[config.mk]
export PLATFORM = ihp-sg13g2
export DESIGN_NAME = weight_stream_replay_buffer
export DESIGN_NICKNAME = d
export VERILOG_FILES = /design/src/rtl/weight_stream_replay_buffer.sv
export SDC_FILE = /design/constraint.sdc
export NUM_CORES = 1
export LEC_CHECK = 0
export BUFFER_PORTS_ARGS = -buffer_cell sg13g2_buf_4
export CAP_MARGIN = 25
export CORE_ASPECT_RATIO = 1.1
export CORE_UTILIZATION = 54
export CTS_CLUSTER_DIAMETER = 80
export DETAILED_ROUTE_END_ITERATION = 16
export GPL_ROUTABILITY_DRIVEN = 0
export PLACE_DENSITY = 0.83
export SYNTH_ARGS = -nofsm -noshare
export SYNTH_HDL_FRONTEND = slang
export SYNTH_SLANG_ARGS = --single-unit
[constraint.sdc]
create_clock -name clk -period 2.1 [get_ports clk]
set_input_delay 0.21 -clock clk [delete_from_list [all_inputs] [get_ports clk]]
set_output_delay 0.21 -clock clk [all_outputs]
set_load 0.01 [all_outputs]
[src/rtl/weight_stream_replay_buffer.sv]
// Weight tile replay buffer: forwards a DEPTH-beat tile once while storing it,
// then replays it from storage so every tile reaches the consumer REPEAT times.
module weight_stream_replay_buffer #(
  parameter int WEIGHT_PRECISION_0       = 16,
  parameter int WEIGHT_PARALLELISM_DIM_0 = 1,
  parameter int WEIGHT_PARALLELISM_DIM_1 = 1,
  parameter int DEPTH                    = 32,
  parameter int REPEAT                   = 4
) (
  input  logic                          clk,
  input  logic                          rst,
  input  logic [WEIGHT_PRECISION_0-1:0] data_in [WEIGHT_PARALLELISM_DIM_0*WEIGHT_PARALLELISM_DIM_1],
  input  logic                          data_in_valid,
  output logic                          data_in_ready,
  output logic [WEIGHT_PRECISION_0-1:0] data_out [WEIGHT_PARALLELISM_DIM_0*WEIGHT_PARALLELISM_DIM_1],
  output logic                          data_out_valid,
  input  logic                          data_out_ready,
  output logic                          tile_done
);

  localparam int P  = WEIGHT_PARALLELISM_DIM_0 * WEIGHT_PARALLELISM_DIM_1;
  localparam int W  = WEIGHT_PRECISION_0;
  localparam int BW = P * W;
  localparam int PW = $clog2(DEPTH);
  localparam int CW = $clog2(REPEAT) + 1;

  localparam logic [PW-1:0] LAST_PTR  = PW'(DEPTH - 1);
  localparam logic [CW-1:0] LAST_PASS = CW'(REPEAT - 1);

  typedef enum logic {FILL, REPLAY} state_t;

  state_t          state_q, state_d;
  logic [PW-1:0]   wr_ptr_q, wr_ptr_d;
  logic [PW-1:0]   rd_ptr_q, rd_ptr_d;
  logic [CW-1:0]   pass_q, pass_d;
  logic [BW-1:0]   dout_q, dout_d;
  logic            dout_valid_q, dout_valid_d;
  logic            out_last_q, out_last_d;
  logic            tile_done_q, tile_done_d;
  logic [BW-1:0]   mem_q [DEPTH];

  logic [BW-1:0]   din_flat;
  logic            advance;
  logic            in_fire;
  logic            rep_fire;
  logic            last_wr;
  logic            last_rd;
  logic            last_pass;

  for (genvar gi = 0; gi < P; gi++) begin : g_lane
    assign din_flat[gi*W +: W] = data_in[gi];
    assign data_out[gi]        = dout_q[gi*W +: W];
  end

  assign data_out_valid = dout_valid_q;
  assign tile_done      = tile_done_q;

  assign advance   = !dout_valid_q || data_out_ready;
  assign last_wr   = (wr_ptr_q == LAST_PTR);
  assign last_rd   = (rd_ptr_q == LAST_PTR);
  assign last_pass = (pass_q == LAST_PASS);

  // State register
  always_ff @(posedge clk or posedge rst) begin
    if (rst) begin
      state_q  <= FILL;
      wr_ptr_q <= '0;
      rd_ptr_q <= '0;
      pass_q   <= '0;
    end else begin
      state_q  <= state_d;
      wr_ptr_q <= wr_ptr_d;
      rd_ptr_q <= rd_ptr_d;
      pass_q   <= pass_d;
    end
  end

  // Next-state logic
  always_comb begin
    state_d  = state_q;
    wr_ptr_d = wr_ptr_q;
    rd_ptr_d = rd_ptr_q;
    pass_d   = pass_q;
    case (state_q)
      FILL: begin
        if (in_fire) begin
          wr_ptr_d = last_wr ? '0 : wr_ptr_q + 1'b1;
          if (last_wr && (REPEAT > 1)) begin
            state_d  = REPLAY;
            rd_ptr_d = '0;
            pass_d   = CW'(1);
          end
        end
      end
      REPLAY: begin
        if (rep_fire) begin
          rd_ptr_d = last_rd ? '0 : rd_ptr_q + 1'b1;
          if (last_rd) begin
            pass_d = last_pass ? '0 : pass_q + 1'b1;
            if (last_pass) state_d = FILL;
          end
        end
      end
      default: state_d = FILL;
    endcase
  end

  // Output logic: upstream is stalled for the whole replay phase
  always_comb begin
    data_in_ready = !rst && (state_q == FILL) && advance;
    in_fire       = data_in_valid && data_in_ready;
    rep_fire      = (state_q == REPLAY) && advance;
  end

  always_comb begin
    dout_d       = dout_q;
    dout_valid_d = dout_valid_q;
    out_last_d   = out_last_q;
    if (in_fire) begin
      dout_d       = din_flat;
      dout_valid_d = 1'b1;
      out_last_d   = last_wr && (REPEAT == 1);
    end else if (rep_fire) begin
      dout_d       = mem_q[rd_ptr_q];
      dout_valid_d = 1'b1;
      out_last_d   = last_rd && last_pass;
    end else if (data_out_ready) begin
      dout_valid_d = 1'b0;
    end
    // out_last_q marks the final beat of the final pass currently held for output
    tile_done_d = dout_valid_q && data_out_ready && out_last_q;
  end

  always_ff @(posedge clk or posedge rst) begin
    if (rst) begin
      dout_q       <= '0;
      dout_valid_q <= 1'b0;
      out_last_q   <= 1'b0;
      tile_done_q  <= 1'b0;
    end else begin
      dout_q       <= dout_d;
      dout_valid_q <= dout_valid_d;
      out_last_q   <= out_last_d;
      tile_done_q  <= tile_done_d;
    end
  end

  // Tile storage carries no reset; it is always rewritten before replay
  always_ff @(posedge clk) begin
    if (in_fire) mem_q[wr_ptr_q] <= din_flat;
  end

endmodule

== After elaboration in Yosys (flattened, before gate mapping) ==
Memories as Yosys holds them, arrays and structs flattened.
Cells that the tools add are included.
Word-level totals
  bits in registers: 33
  RAM bits: 512
  bits of input ports: 20
  output and inout bits: 19
  logic and storage cells: 62
  memories kept: 1
Cells by class
  add/subtract/negate cells: 3
  eq/ne operators: 7
  multiplexer cells: 27
  bitwise operators: 1
  reductions and logical operators: 15
Memories
  mem_q: words 32, width 16, read ports 1, clocked after Yosys merged registers in 0, wr ports 1, line 40  | logic [BW-1:0] mem_q [DEPTH];
Operators by type and width (number)
  2-to-1 mux 16 bit: 2
  2-to-1 mux 5 bit: 5
  2-to-1 mux 3 bit: 5
  2-to-1 mux 1 bit: 12
  adder 5 x 1 -> 5 bit (second input constant): 2
  == test 5 bit (second input constant): 2
  one-hot mux 5 bit (2 select lines): 1
  logical AND 1 bit: 7
  one-hot mux 3 bit (2 select lines): 1
  != test 2 x 1 -> 1 bit (second input constant): 2
  != test 2 bit (second input constant): 2
  AND reduction 4 bit: 1
  adder 3 x 1 -> 3 bit (second input constant): 1
  == test 3 x 2 -> 1 bit (second input constant): 1
  AND reduction 3 bit: 1
  nonzero test 3 bit: 1
  zero test 1 bit: 2
  one-hot mux 1 bit (2 select lines): 1
  AND reduction 2 bit: 1
  nonzero test 2 bit: 1
  logical OR 1 bit: 1
  inverter 1 bit: 1

== Depth between registers and ports, before layout ==
Gate-level depths: netlist (run 1).
  word-level depth: 6
  mapped depth: 10
  gate-level depth less buffers: 5

== Least setup slack after synthesis (run 1) ==
OpenSTA, ideal clock, no wires.
  path kind: input -> register
  start: in rst
  end: mem mem_q[20][10] (netlist bit)
  setup time: 0.122 ns
  arrival time: 1.785 ns
  data required time: 1.978 ns
  path slack: 0.192 ns
  stages on the path: 9
  path buffers: 4
  path through: inv_1 and4_1 buf_8 buf_16 nand2_2 nor3_1 buf_8 buf_16 mux2_1
On the way
  word-level cells in the longest chain between the ends: 6
Ends and longest elaborated chain
  start, declared: line 11  | input logic rst,
  zero test 1 bit (no line)
  logical AND 1 bit (2 in series): line 110  | data_in_ready = !rst && (state_q == FILL) && advance;
  logical AND 1 bit: line 111  | in_fire = data_in_valid && data_in_ready;
  2-to-1 mux 1 bit: line 150  | if (in_fire) mem_q[wr_ptr_q] <= din_flat;
  2-to-1 mux 1 bit (not written as such): line 150
  end, declared: line 40
Every way passes these cells.

== Worst setup path after layout (run 1) ==
  start: reg state_q
  end: mem mem_q[11][15] (netlist bit)
On the way
  word-level cells in the longest chain between the ends: 6
Ends and longest elaborated chain
  start, declared: line 32  | state_t state_q, state_d;
  start signal, assigned: line 71  | state_q <= state_d;
  inverter 1 bit (no line)
  logical AND 1 bit (2 in series): line 110
  logical AND 1 bit: line 111
  2-to-1 mux 1 bit: line 150
  2-to-1 mux 1 bit (not written as such): line 150
Every way passes these cells.

==> key figures, run 1 <==
Clock network
  – CTS H-tree depth: 4
  – TritonCTS buffer count: 86
  – CTS tree: built
  – Post-CTS Hold Buffers: 0
  – Root Buffer: buf_16
  – Bufs on Longest Clock Path: 3
  – Cts repair resizes: 0
  – CTS Sinks: 545
  – Post-CTS setup buffers: 0
  – CTS clock-pin slew for the worst setup and hold paths: 0.03 ns
  – Worst skew pair latency: ~0.32 ns

Global route
  – Initial antenna violation count: 0
  – Total gr overflow: 0
  – Largest net degree at the start of global routing: 17
  – Total Routing Usage GR: 0.105
  – First-pass GRT wire length: 132000 um
  – Vias in the first global route: about 17000

Setup path
  – Required time of the critical path: around 2.3 ns
  – Setup CP Type: reg -> reg
  – Crit-path max FO: 8
  – Crit path launch: state_q$_DFF_PP0_
  – R2r startpoint: state_q$_DFF_PP0_
  – Type of origin of the critical path: flip-flop
  – Setup crit end kind: flip-flop
  – CP Data Arrival Time: 2.24 ns

Timing
  – Clk_skew: between 0.006 and 0.007 ns
  – RSZ-0062 raised after global routing: no
  – Post-layout min period: 2.03 ns
  – Max-slew headroom: 0.839
  – Final setup TNS: 0 ns
  – Max-fanout violation count: 1
  – Worst-margin pin slew: 0.403 ns
  – Final Hold Violating Endpoints: 0
  – Number of setup violations in the final report: 0
  – Fin. max-slew vios: 0
  – Highest Clock Rate: 492 MHz
  – Final worst-path cycle share: 0.968

Synth
  – Area leader, netlist: dfrbpq_1
  – YS warnings: 1
  – Compound-Gate Fraction of Synth Area: 0.0138
  – Synth cell types: 35
  – Simple-gate share of the synthesized area: 0.0364
  – Syn Inst Count: 1706
  – Xor and xnor fraction of the mapped netlist area: 0.00185
  – Synth top area cells: dfrbpq_1 (57%), mux2_1 (22%), mux4_1 (10%)
  – Sequential area share after synthesis: 0.568
  – Synth Register Bits: 545
  – Post-synthesis mux area share: 0.322
  – Yosys top cell area share: 0.568
  – Mapped Avg Cell Area: 27.6 um2
  – Cell Area, Synth: between 40000 and 50000 um2
  – Largest family of logic cells by synthesized area: multiplexers

Place
  – Port bufs: 38
  – Placed cells: 2303
  – DP HPWL: 64200 um

Worst hold path
  – HP Class: in -> reg
  – Hold path startpoint: data_out_ready

Pwr
  – Sw power: 7.78 mW
  – Switching share of power: 0.203
  – Cell Int Power: 30.6 mW
  – Worst VDD drop: ~39 mV
  – Power per cell area: 696 nW/um2
  – Flop pwr share: 0.519
  – LEAKAGE: roughly 2400 nW
  – Combinational share of power: 0.221
  – Clk pwr share: 0.260

Run status
  – Run status: finished, violations left
  – Violated checks: max-fanout violations

Die
  – Taps Inserted: 0
  – Initial Utilization: 0.547
  – Row count: ~80
  – Die width: 316 um
  – Die H: 345 um
  – Core area: 86000 um2
  – Die Footprint: 109000 um2
  – Num ports: 39

Finish
  – Final instance count without filler cells: 2403
  – Proportion of layout cells with a drive suffix above 1: 0.0828
  – Final net count: approximately 2400
  – Diodes inserted: 0
  – Area growth, synth to finish: 17.2%

Detailed routing
  – Total Routed Length: 87400 um
  – Routed len/inst: around 36 um
  – Post-detailed-route count of antenna-violating nets: 0
  – DR DRC count: 0
  – Initial detailed-routing violation count: 870
  – Pre-Repair DR Iteration Count: 4
  – Vias/cell: 6.42
  – Routed vias: between 15000 and 20000

Run
  – Max-Cap Viols: 0
==> sequential cells by signal (all words and copies together), names as in the netlist <==
name / count
data_out: 16
state_q: 1
wr_ptr_q: 5
pass_q: 3
tile_done: 1
out_last_q: 1
mem_q: 512
rd_ptr_q: 5
data_out_valid: 1
==> synthesized netlist by cell type <==
library cell,count
mux4_1,128
nor4_2,5
o21ai_1,17
or3_1,1
and2_1,8
nand3_1,35
nand2_2,1
nand2b_2,1
nand4_1,11
nor2_1,23
nor2b_1,18
buf_1,88
inv_2,1
nor3_2,3
and3_1,13
buf_2,38
buf_16,7
a22oi_1,7
and4_1,2
xnor2_1,6
nand2b_1,14
buf_8,30
a21o_1,2
a221oi_1,14
inv_4,1
nand3b_1,4
a21oi_1,21
buf_4,45
inv_1,10
mux2_1,566
dfrbpq_1,545
tiehi,1
nor3_1,5
or2_1,3
nand2_1,32
==> layout by cell type (no fill, tap or decap), types with 3 or more instances in the layout <==
| cell | count |
|---|---|
| mux2_1 | 566 |
| dfrbpq_1 | 545 |
| tiehi | 512 |
| buf_1 | 207 |
| mux4_1 | 128 |
| buf_16 | 97 |
| buf_4 | 46 |
| buf_2 | 38 |
| nand3_1 | 35 |
| nand2_1 | 32 |
| nor2_1 | 23 |
| a21oi_1 | 21 |
| nor2b_1 | 18 |
| o21ai_1 | 17 |
| nand2b_1 | 14 |
| a221oi_1 | 14 |
| and3_1 | 13 |
| nand4_1 | 11 |
| inv_1 | 10 |
| and2_1 | 8 |
| a22oi_1 | 7 |
| xnor2_1 | 6 |
| nor3_1 | 5 |
| nor4_2 | 5 |
| nand3b_1 | 4 |
| buf_8 | 4 |
| or2_1 | 3 |
| nor3_2 | 3 |
| inv_2 | 3 |
==> worst max-delay path, cell delays in order, from the launching register on <==
cell	delay (ns)
dfrbpq_1	0.26
inv_4	0.08
and4_1	0.23
buf_1	0.18
nand4_1	0.36
nor2_1	0.22
buf_2	0.24
buf_1	0.15
mux2_1	0.17
==> cell families (layout without fill, tap and decap cells) <==
kind of cell           after synthesis  in the layout
multiplexers                       694            694
flip-flops                         545            545
buffers and inverters              220            406
AND/OR/NAND/NOR                    179            179
AO/OA/AOI/OAI                       61             61
XOR/XNOR                             6              6
other                                1            512
==> power by group through the flow <==
stage / sequential, mW / clock (mW) / combinational (mW)
detailed placement: 20.0 / 0 / 8.34
global route: 20.1 / 10.3 / 8.94
global placement: 19.8 / 0 / 8.18
CTS: 19.9 / 9.97 / 8.43
finish: 19.9 / 9.97 / 8.49
floorplan: 19.3 / 0 / 6.86
==> area by class of cell <==
class	count	area, um2
clock inverter	2	14.5
inverter	12	72.6
fill	3674	30900
clock buffer	98	4420
multi-input combinational	940	17600
timing repair buffer	294	2590
tie	512	3720
sequential	545	26700
==> metal layers <==
layer	routed length (um)	share of wire	GRT usage
Metal2	48500	0.55	0.269
Metal3	36600	0.42	0.160
Metal4	2230	0.025	0.00265
Metal5	96	0.0011	0
==> metrics by stage <==
stage	worst slack, ns	hold slack (ns)	area, um2	util	power (mW)
floorplan	0.192	0.255	50700	-	26.2
global placement	0.126	0.266	50700	0.589	28.0
detailed placement	0.0933	0.276	50700	0.589	28.3
CTS	0.143	0.0140	55100	0.641	38.3
global route	0.0161	0.0173	55100	0.641	39.4
finish	0.0669	0.0646	55100	0.641	38.4
==> final timing paths <==
check | end | slack [ns] | depth (start not counted)
hold / removal | tile_done$_DFF_PP0_ | 0.06 | 2
hold reg to reg | tile_done$_DFF_PP0_ | 0.29 | 1
max in group asynchronous | data_out[5]$_DFFE_PP0P_ | 0.88 | 6
min in group asynchronous | state_q$_DFF_PP0_ | 0.38 | 3
setup / recovery | mem_q[11][15]$_DFFE_PP_ | 0.07 | 8
setup reg to reg | mem_q[11][15]$_DFFE_PP_ | 0.07 | 8
Note: power is estimated with default switching activity, not from simulation.
==> run 2, diff against run 1 <==
--- a/config.mk
+++ b/config.mk
@@ -5,6 +5,7 @@
 export SDC_FILE = /design/constraint.sdc
 export NUM_CORES = 1
 export LEC_CHECK = 0
+export ABC_AREA = 1
 export BUFFER_PORTS_ARGS = -buffer_cell sg13g2_buf_4
 export CAP_MARGIN = 25
 export CORE_ASPECT_RATIO = 1.1
@@ -13,6 +14,7 @@
 export DETAILED_ROUTE_END_ITERATION = 16
 export GPL_ROUTABILITY_DRIVEN = 0
 export PLACE_DENSITY = 0.83
+export SLEW_MARGIN = 10
 export SYNTH_ARGS = -nofsm -noshare
 export SYNTH_HDL_FRONTEND = slang
 export SYNTH_SLANG_ARGS = --single-unit
==> run 2 against run 1 <==
Net effect: the flow still finishes with violations (max-fanout violations); critical path depth grew 4; first-iteration DRC count grew 110%; clock-buffer cell count is the same; die area grew 2.5%; via count grew 54%; register-to-register slack gained 0.10 ns; largest cell class unchanged; largest power group unchanged.
==> key figures, run 2 <==
Setup path
  – Worst path max stage delay: 0.35 ns (about the same)
  – Setup CP Type: in -> reg
  – Required time of the critical path: 2.29 ns (about the same)
  – Setup crit end kind: flip-flop
  – CP Data Arrival Time: 2.20 ns (-0.04 ns)
  – Crit-path slowest cell: dlygate4sd3_1
  – Crit-path max FO: 8 (unchanged)
  – Type of origin of the critical path: primary input
  – CP most frequent cell: buf_1
  – Delay-heaviest family, CP: buffers and inverters
  – CP Cell Sequence: dlygate4sd3_1, buf_4, inv_1, nand2_1, nand3_1, buf_1, nor2_1, and2_1, nand2_1, buf_1, buf_1, o21ai_1
  – CP bufs+invs: 6 (+2)

Clock network
  – Post-CTS Hold Buffers: 0 (unchanged)
  – Cts repair resizes: 0 (unchanged)
  – Bufs on Longest Clock Path: 3 (unchanged)
  – Worst skew pair latency: 0.33 ns (about the same)
  – CTS tree: built
  – Post-CTS setup buffers: 0 (unchanged)
  – CTS clock-pin slew for the worst setup and hold paths: 0.02 ns (about the same)
  – Root Buffer: buf_16
  – CTS Sinks: 545 (unchanged)
  – TritonCTS buffer count: 86 (unchanged)
  – CTS H-tree depth: 4 (unchanged)

Global route
  – Vias in the first global route: 22800 (+37%)
  – First-pass GRT wire length: 162000 um (+23%)
  – Total Routing Usage GR: 0.123 (+0.0180)
  – Total gr overflow: 0 (unchanged)
  – Largest net degree at the start of global routing: 17 (unchanged)
  – Initial antenna violation count: 0 (unchanged)

Synth
  – Sequential area share after synthesis: 0.552 (-0.0153)
  – Syn Inst Count: 3116 (+83%)
  – Synth Register Bits: 545 (unchanged)
  – Main synth FF type: dfrbpq_1
  – Synth cell types: 27 (-23%)
  – Synth top area cells: dfrbpq_1 (55%), nand2_1 (14%), o21ai_1 (11%)
  – Mapped Avg Cell Area: 15.5 um2 (-44%)
  – Area leader, netlist: dfrbpq_1
  – Yosys top cell area share: 0.552 (-0.0153)
  – YS warnings: 1 (unchanged)
  – Most common cell in the synthesized netlist: nand2_1
  – Cell Area, Synth: 48300 um2 (+2.8%)
  – Commonest cells in the netlist: nand2_1 (912), o21ai_1 (572), dfrbpq_1 (545)

Finish
  – Final net count: 3895 (+62%)
  – Commonest non-fill, non-tap cell in the layout: nand2_1
  – Proportion of layout cells with a drive suffix above 1: 0.0533 (-0.0295)
  – Area growth, synth to finish: 18.3%
  – Most frequent cells in the layout: nand2_1 (912), o21ai_1 (572), dfrbpq_1 (545)
  – Fillers: 4259 (+16%)
  – Final Cell Area: 57200 um2 (+3.8%)
  – Largest register FFs: 512 (unchanged)
  – Diodes inserted: 0 (unchanged)
  – Final Core Density: 0.648 (+0.00719)
  – Largest register by flop count: mem_q

Pwr
  – Switching share of power: 0.225 (+0.0226)
  – Flop pwr share: 0.544 (+0.025)
  – Cell Int Power: 26.5 mW (-13%)
  – Power per cell area: 599 nW/um2 (-14%)
  – LEAKAGE: 2290 nW (-2.9%)
  – Tot Pwr: 34.3 mW (-11%)
  – Clk pwr share: 0.293 (+0.033)
  – Worst VDD drop: 23.2 mV (-40%)
  – Combinational share of power: 0.162 (-0.059)
  – Sw power: 7.72 mW (-0.73%)

Timing
  – Clk_skew: 0.00745 ns (+0.000652 ns)
  – Fin. max-slew vios: 0 (unchanged)
  – Final setup TNS: 0 ns (unchanged)
  – RSZ-0062 raised after global routing: no
  – Max-slew headroom: 0.797 (-0.0424)
  – Max-fanout violation count: 1 (unchanged)
  – Highest Clock Rate: 497 MHz (+1.0%)
  – Number of setup violations in the final report: 0 (unchanged)
  – Worst-margin pin slew: 0.509 ns (+0.106 ns)
  – Final worst-path cycle share: 0.959 (-0.00960)
  – Final Hold Violating Endpoints: 0 (unchanged)
  – Post-layout min period: 2.01 ns (-0.0202 ns)
  – Final setup margin: 0.0870 ns (+0.0202 ns)

Die
  – Taps Inserted: 0 (unchanged)
  – Core area: 88200 um2 (+2.6%)
  – Row count: 82 (+1.2%)
  – Die Footprint: 112000 um2 (+2.5%)
  – Num ports: 39 (unchanged)
  – Die width: 320 um (+1.2%)
  – Die H: 349 um (+1.2%)
  – Initial Utilization: 0.548 (+0.000762)

Place
  – Placed cell area: 52700 um2 (+4.0%)
  – Dpl ws: 0.186 ns (+0.0930 ns)
  – Port bufs: 38 (unchanged)
  – DP HPWL: 78600 um (+22%)

Run status
  – Violated checks: max-fanout violations
  – Run status: finished, violations left

Detailed routing
  – Post-detailed-route count of antenna-violating nets: 0 (unchanged)
  – Pre-Repair DR Iteration Count: 5 (+1)
  – Routed len/inst: 27.4 um (-25%)
  – DR DRC count: 0 (unchanged)
  – Total Routed Length: 107000 um (+22%)
  – Routed vias: 23800 (+54%)
  – Initial detailed-routing violation count: 1793 (+110%)
  – Vias/cell: 6.13 (-4.5%)

Worst hold path
  – HP Class: in -> reg

Run
  – Max-Cap Viols: 0 (unchanged)
run 2: cell types whose count changed after synthesis, sizes merged, moves of 12 or more:
| cell | delta |
|---|---|
| nor2 | +74 |
| mux2 | -566 |
| buf | +91 |
| o21ai | +555 |
| a21oi | +95 |
| nand3 | +264 |
| mux4 | -128 |
| nand2 | +882 |
| nand2b | +76 |
| and3 | -12 |
| a221oi | -14 |
| inv | +103 |
run 2: cells by family after synthesis:
kind of cell    share of synthesized area
buf+inv                            0.0776
flops                               0.552
simple gates                        0.236
other cells                      0.000150
compound gates                      0.133
xor+xnor                         0.000601
run 2: tightest hold or removal path, stage by stage:
cell     delay [ns]
buf_4          0.06
nand2_1        0.04
o21ai_1        0.04
run 2: area by class of cell:
cell class	count	area, um2	area share
tie	512	3720	0.0650
clock buffer	98	4450	0.0777
multi-input combinational	2156	17900	0.313
inverter	115	633	0.0111
sequential	545	26700	0.467
timing repair buffer	459	3800	0.0665
clock inverter	1	7.26	0.000127
run 2: power groups by stage:
stage / Sequential (mW) / Combinational [mW] / Clock (mW)
after detailed placement: 18.7 / 5.37 / 0
final: 18.6 / 5.57 / 10.1
after global placement: 18.7 / 5.21 / 0
after CTS: 18.6 / 5.48 / 10.0
after global routing: 18.8 / 6.22 / 10.4
after floorplan: 18.4 / 3.83 / 0
run 2: per-layer routing:
layer | vias up | track usage | wire [um]
Metal1 | 11700 | - | -
Metal3 | 1190 | 0.187 | 44800
Metal4 | 30 | 0.0142 | 9810
Metal5 | - | 0 | 157
Metal2 | 10900 | 0.304 | 51900
run 2: metrics by stage:
stage	hold WS, ns	instances
finish	0.0631	3886
global route	0.00590	3886
CTS	0.00764	3885
detailed placement	0.268	3786
global placement	0.269	3786
floorplan	0.257	3627
run 2: path summary, 6_finish.rpt:
check,cells after the start,endpoint,slack (ns),startpoint
max in group asynchronous,3,data_out[13]$_DFFE_PP0P_,1.42,rst
setup reg to reg,9,mem_q[19][1]$_DFFE_PP_,0.17,state_q$_DFF_PP0_
hold reg to reg,1,pass_q[2]$_DFFE_PP0P_,0.27,pass_q[2]$_DFFE_PP0P_
min in group asynchronous,2,data_out_valid$_DFFE_PP0P_,0.27,rst
setup / recovery,12,mem_q[19][1]$_DFFE_PP_,0.09,data_out_ready
hold / removal,3,mem_q[31][7]$_DFFE_PP_,0.06,data_in[7]
==> run 3, diff against run 2 <==
--- a/config.mk
+++ b/config.mk
@@ -8,12 +8,14 @@
 export ABC_AREA = 1
 export BUFFER_PORTS_ARGS = -buffer_cell sg13g2_buf_4
 export CAP_MARGIN = 25
+export CELL_PAD_IN_SITES_DETAIL_PLACEMENT = 1
+export CELL_PAD_IN_SITES_GLOBAL_PLACEMENT = 1
 export CORE_ASPECT_RATIO = 1.1
-export CORE_UTILIZATION = 54
+export CORE_UTILIZATION = 50
 export CTS_CLUSTER_DIAMETER = 80
 export DETAILED_ROUTE_END_ITERATION = 16
 export GPL_ROUTABILITY_DRIVEN = 0
-export PLACE_DENSITY = 0.83
+export PLACE_DENSITY = 0.92
 export SLEW_MARGIN = 10
 export SYNTH_ARGS = -nofsm -noshare
 export SYNTH_HDL_FRONTEND = slang
==> run 3 against run 2 <==
Net effect: the flow still finishes with violations (max-fanout violations); register-to-register slack improved by 0.05 ns; first-iteration DRC count rose by 18%; global-route usage rose by 1.7 points; clock skew barely moved; cell area rose by 0.27%; via count rose by 6.7%; critical endpoint is now mem_q[18][2]$_DFFE_PP_.
==> key figures, run 3 (same netlist as run 2, synthesis figures left out) <==
Die
  – Taps Inserted: 0 (unchanged)
  – Row count: 85 (+3.7%)
  – Die H: 361 um (+3.5%)
  – Num ports: 39 (unchanged)
  – Initial Utilization: 0.508 (-0.0399)
  – Core area: 95200 um2 (+7.9%)
  – Die width: 331 um (+3.5%)
  – Die Footprint: 120000 um2 (+7.1%)

Finish
  – Largest register FFs: 512 (unchanged)
  – Commonest non-fill, non-tap cell in the layout: nand2_1
  – Area growth, synth to finish: 18.6%
  – Multi-input combinational cell area: 17900 um2 (+0.10%)
  – Fillers: 6390 (+50%)
  – Proportion of layout cells with a drive suffix above 1: 0.0583 (+0.00500)
  – Sequential cell area: 26700 um2 (unchanged)
  – Diodes inserted: 0 (unchanged)
  – Most frequent cells in the layout: nand2_1 (908), o21ai_1 (572), dfrbpq_1 (545)
  – Final Core Density: 0.603 (-0.0456)
  – Final Cell Area: 57300 um2 (+0.27%)
  – Largest register by flop count: mem_q
  – Final instance count without filler cells: 3896 (+0.26%)
  – Final net count: 3905 (+0.26%)

Setup path
  – Setup CP Type: in -> reg
  – Setup crit end kind: flip-flop
  – Delay-heaviest family, CP: buffers and inverters
  – Crit-path max FO: 8 (unchanged)
  – CP Cell Sequence: dlygate4sd3_1, buf_4, inv_1, nand2_1, nand3_1, buf_1, nor2_1, and2_1, nand2_1, buf_1, o21ai_1
  – CP bufs+invs: 5 (-1)
  – Type of origin of the critical path: primary input
  – Required time of the critical path: 2.26 ns (-0.03 ns)
  – CP Data Arrival Time: 2.18 ns (-0.02 ns)
  – Worst path max stage delay: 0.35 ns (about the same)
  – Crit-path slowest cell: dlygate4sd3_1

Pwr
  – LEAKAGE: 2230 nW (-2.6%)
  – Power per cell area: 610 nW/um2 (+1.8%)
  – Tot Pwr: 35.0 mW (+2.0%)
  – Worst VDD drop: 29.8 mV (+29%)

Global route
  – First-pass GRT wire length: 197000 um (+22%)
  – Initial antenna violation count: 0 (unchanged)
  – Total gr overflow: 0 (unchanged)
  – Vias in the first global route: 25000 (+9.8%)
  – Largest net degree at the start of global routing: 17 (unchanged)
  – Total Routing Usage GR: 0.141 (+0.0174)

Timing
  – Fin. max-slew vios: 0 (unchanged)
  – Final setup TNS: 0 ns (unchanged)
  – Final setup margin: 0.0788 ns (-0.00820 ns)
  – Max-fanout violation count: 1 (unchanged)
  – RSZ-0062 raised after global routing: no
  – Number of setup violations in the final report: 0 (unchanged)
  – Worst Hold Slack: 0.0588 ns (-0.00438 ns)
  – Highest Clock Rate: 495 MHz (-0.41%)
  – Worst-margin pin slew: 0.592 ns (+0.0827 ns)
  – Post-layout min period: 2.02 ns (+0.00820 ns)
  – Final worst-path cycle share: 0.962 (+0.00391)
  – Max-slew headroom: 0.764 (-0.0330)
  – Clk_skew: 0.00716 ns (-0.000288 ns)
  – Final Hold Violating Endpoints: 0 (unchanged)

Clock network
  – Post-CTS setup buffers: 0 (unchanged)
  – Worst skew pair latency: 0.34 ns (about the same)
  – CTS clock-pin slew for the worst setup and hold paths: 0.03 ns (about the same)
  – TritonCTS buffer count: 86 (unchanged)
  – CTS H-tree depth: 4 (unchanged)
  – Bufs on Longest Clock Path: 3 (unchanged)
  – CTS tree: built
  – Root Buffer: buf_16
  – CTS Sinks: 545 (unchanged)

Run
  – Max-Cap Viols: 0 (unchanged)

Detailed routing
  – Initial detailed-routing violation count: 2119 (+18%)
  – Post-detailed-route count of antenna-violating nets: 0 (unchanged)
  – Routed vias: 25400 (+6.7%)
  – Pre-Repair DR Iteration Count: 5 (unchanged)
  – DR DRC count: 0 (unchanged)
  – Vias/cell: 6.52 (+6.4%)
  – Total Routed Length: 132000 um (+24%)
  – Routed len/inst: 33.9 um (+23%)

Place
  – DP HPWL: 86200 um (+9.6%)
  – Placed cells: 3795 (+0.24%)
  – Placed cell area: 52800 um2 (+0.22%)
  – Port bufs: 38 (unchanged)
  – Dpl ws: 0.170 ns (-0.0166 ns)

Worst hold path
  – HP Class: in -> reg

Run status
  – Violated checks: max-fanout violations
  – Run status: finished, violations left
-- run 3: power by group --
part	switching, mW	internal, mW
combinational	3.88	2.08
sequential	1.07	17.7
clock	3.46	6.78
total	8.42	26.5
-- run 3: cell type report --
| type | instances | share of cell area |
|---|---|---|
| flip-flops and latches | 545 | 0.466 |
| multi-input cells | 2156 | 0.312 |
| clock buffers | 98 | 0.0775 |
| repair buffers | 469 | 0.0687 |
| tie cells | 512 | 0.0648 |
| inverters | 115 | 0.0110 |
| clock inverters | 1 | 0.000127 |
-- run 3: what timing repair did --
| action | in CTS | in global routing |
|---|---|---|
| endpoints found under the setup margin | 0 | 20 |
| gates resized for setup | 0 | 5 |
| hold buffers | 2 | 0 |
| hold endpoints to repair | 2 | 0 |
-- run 3: worst paths after layout --
| path | startpoint | slack [ns] | endpoint | cells past startpoint |
|---|---|---|---|---|
| setup / recovery | data_out_ready | 0.08 | mem_q[18][2]$_DFFE_PP_ | 11 |
| hold / removal | data_in[5] | 0.06 | mem_q[31][5]$_DFFE_PP_ | 3 |
| hold reg to reg | pass_q[2]$_DFFE_PP0P_ | 0.28 | pass_q[2]$_DFFE_PP0P_ | 1 |
| max in group asynchronous | rst | 1.26 | data_out[9]$_DFFE_PP0P_ | 4 |
| setup reg to reg | state_q$_DFF_PP0_ | 0.22 | mem_q[18][2]$_DFFE_PP_ | 8 |
| min in group asynchronous | rst | 0.31 | wr_ptr_q[2]$_DFFE_PP0P_ | 2 |
-- run 3: per-layer routing --
metal	track usage	routed length, um	vias to the layer above
Metal5	0	132	-
Metal2	0.372	69600	12500
Metal3	0.193	51400	1253
Metal4	0.0175	10800	24
Metal1	-	-	11700
-- run 3: worst reg2reg max path: cells and delay by family (launching register included) --
| kind | cells | stage delay [ns] |
|---|---|---|
| AO/OA/AOI/OAI | 1 | 0.24 |
| buffers and inverters | 2 | 0.45 |
| flip-flops | 1 | 0.22 |
| AND/OR/NAND/NOR | 5 | 0.81 |
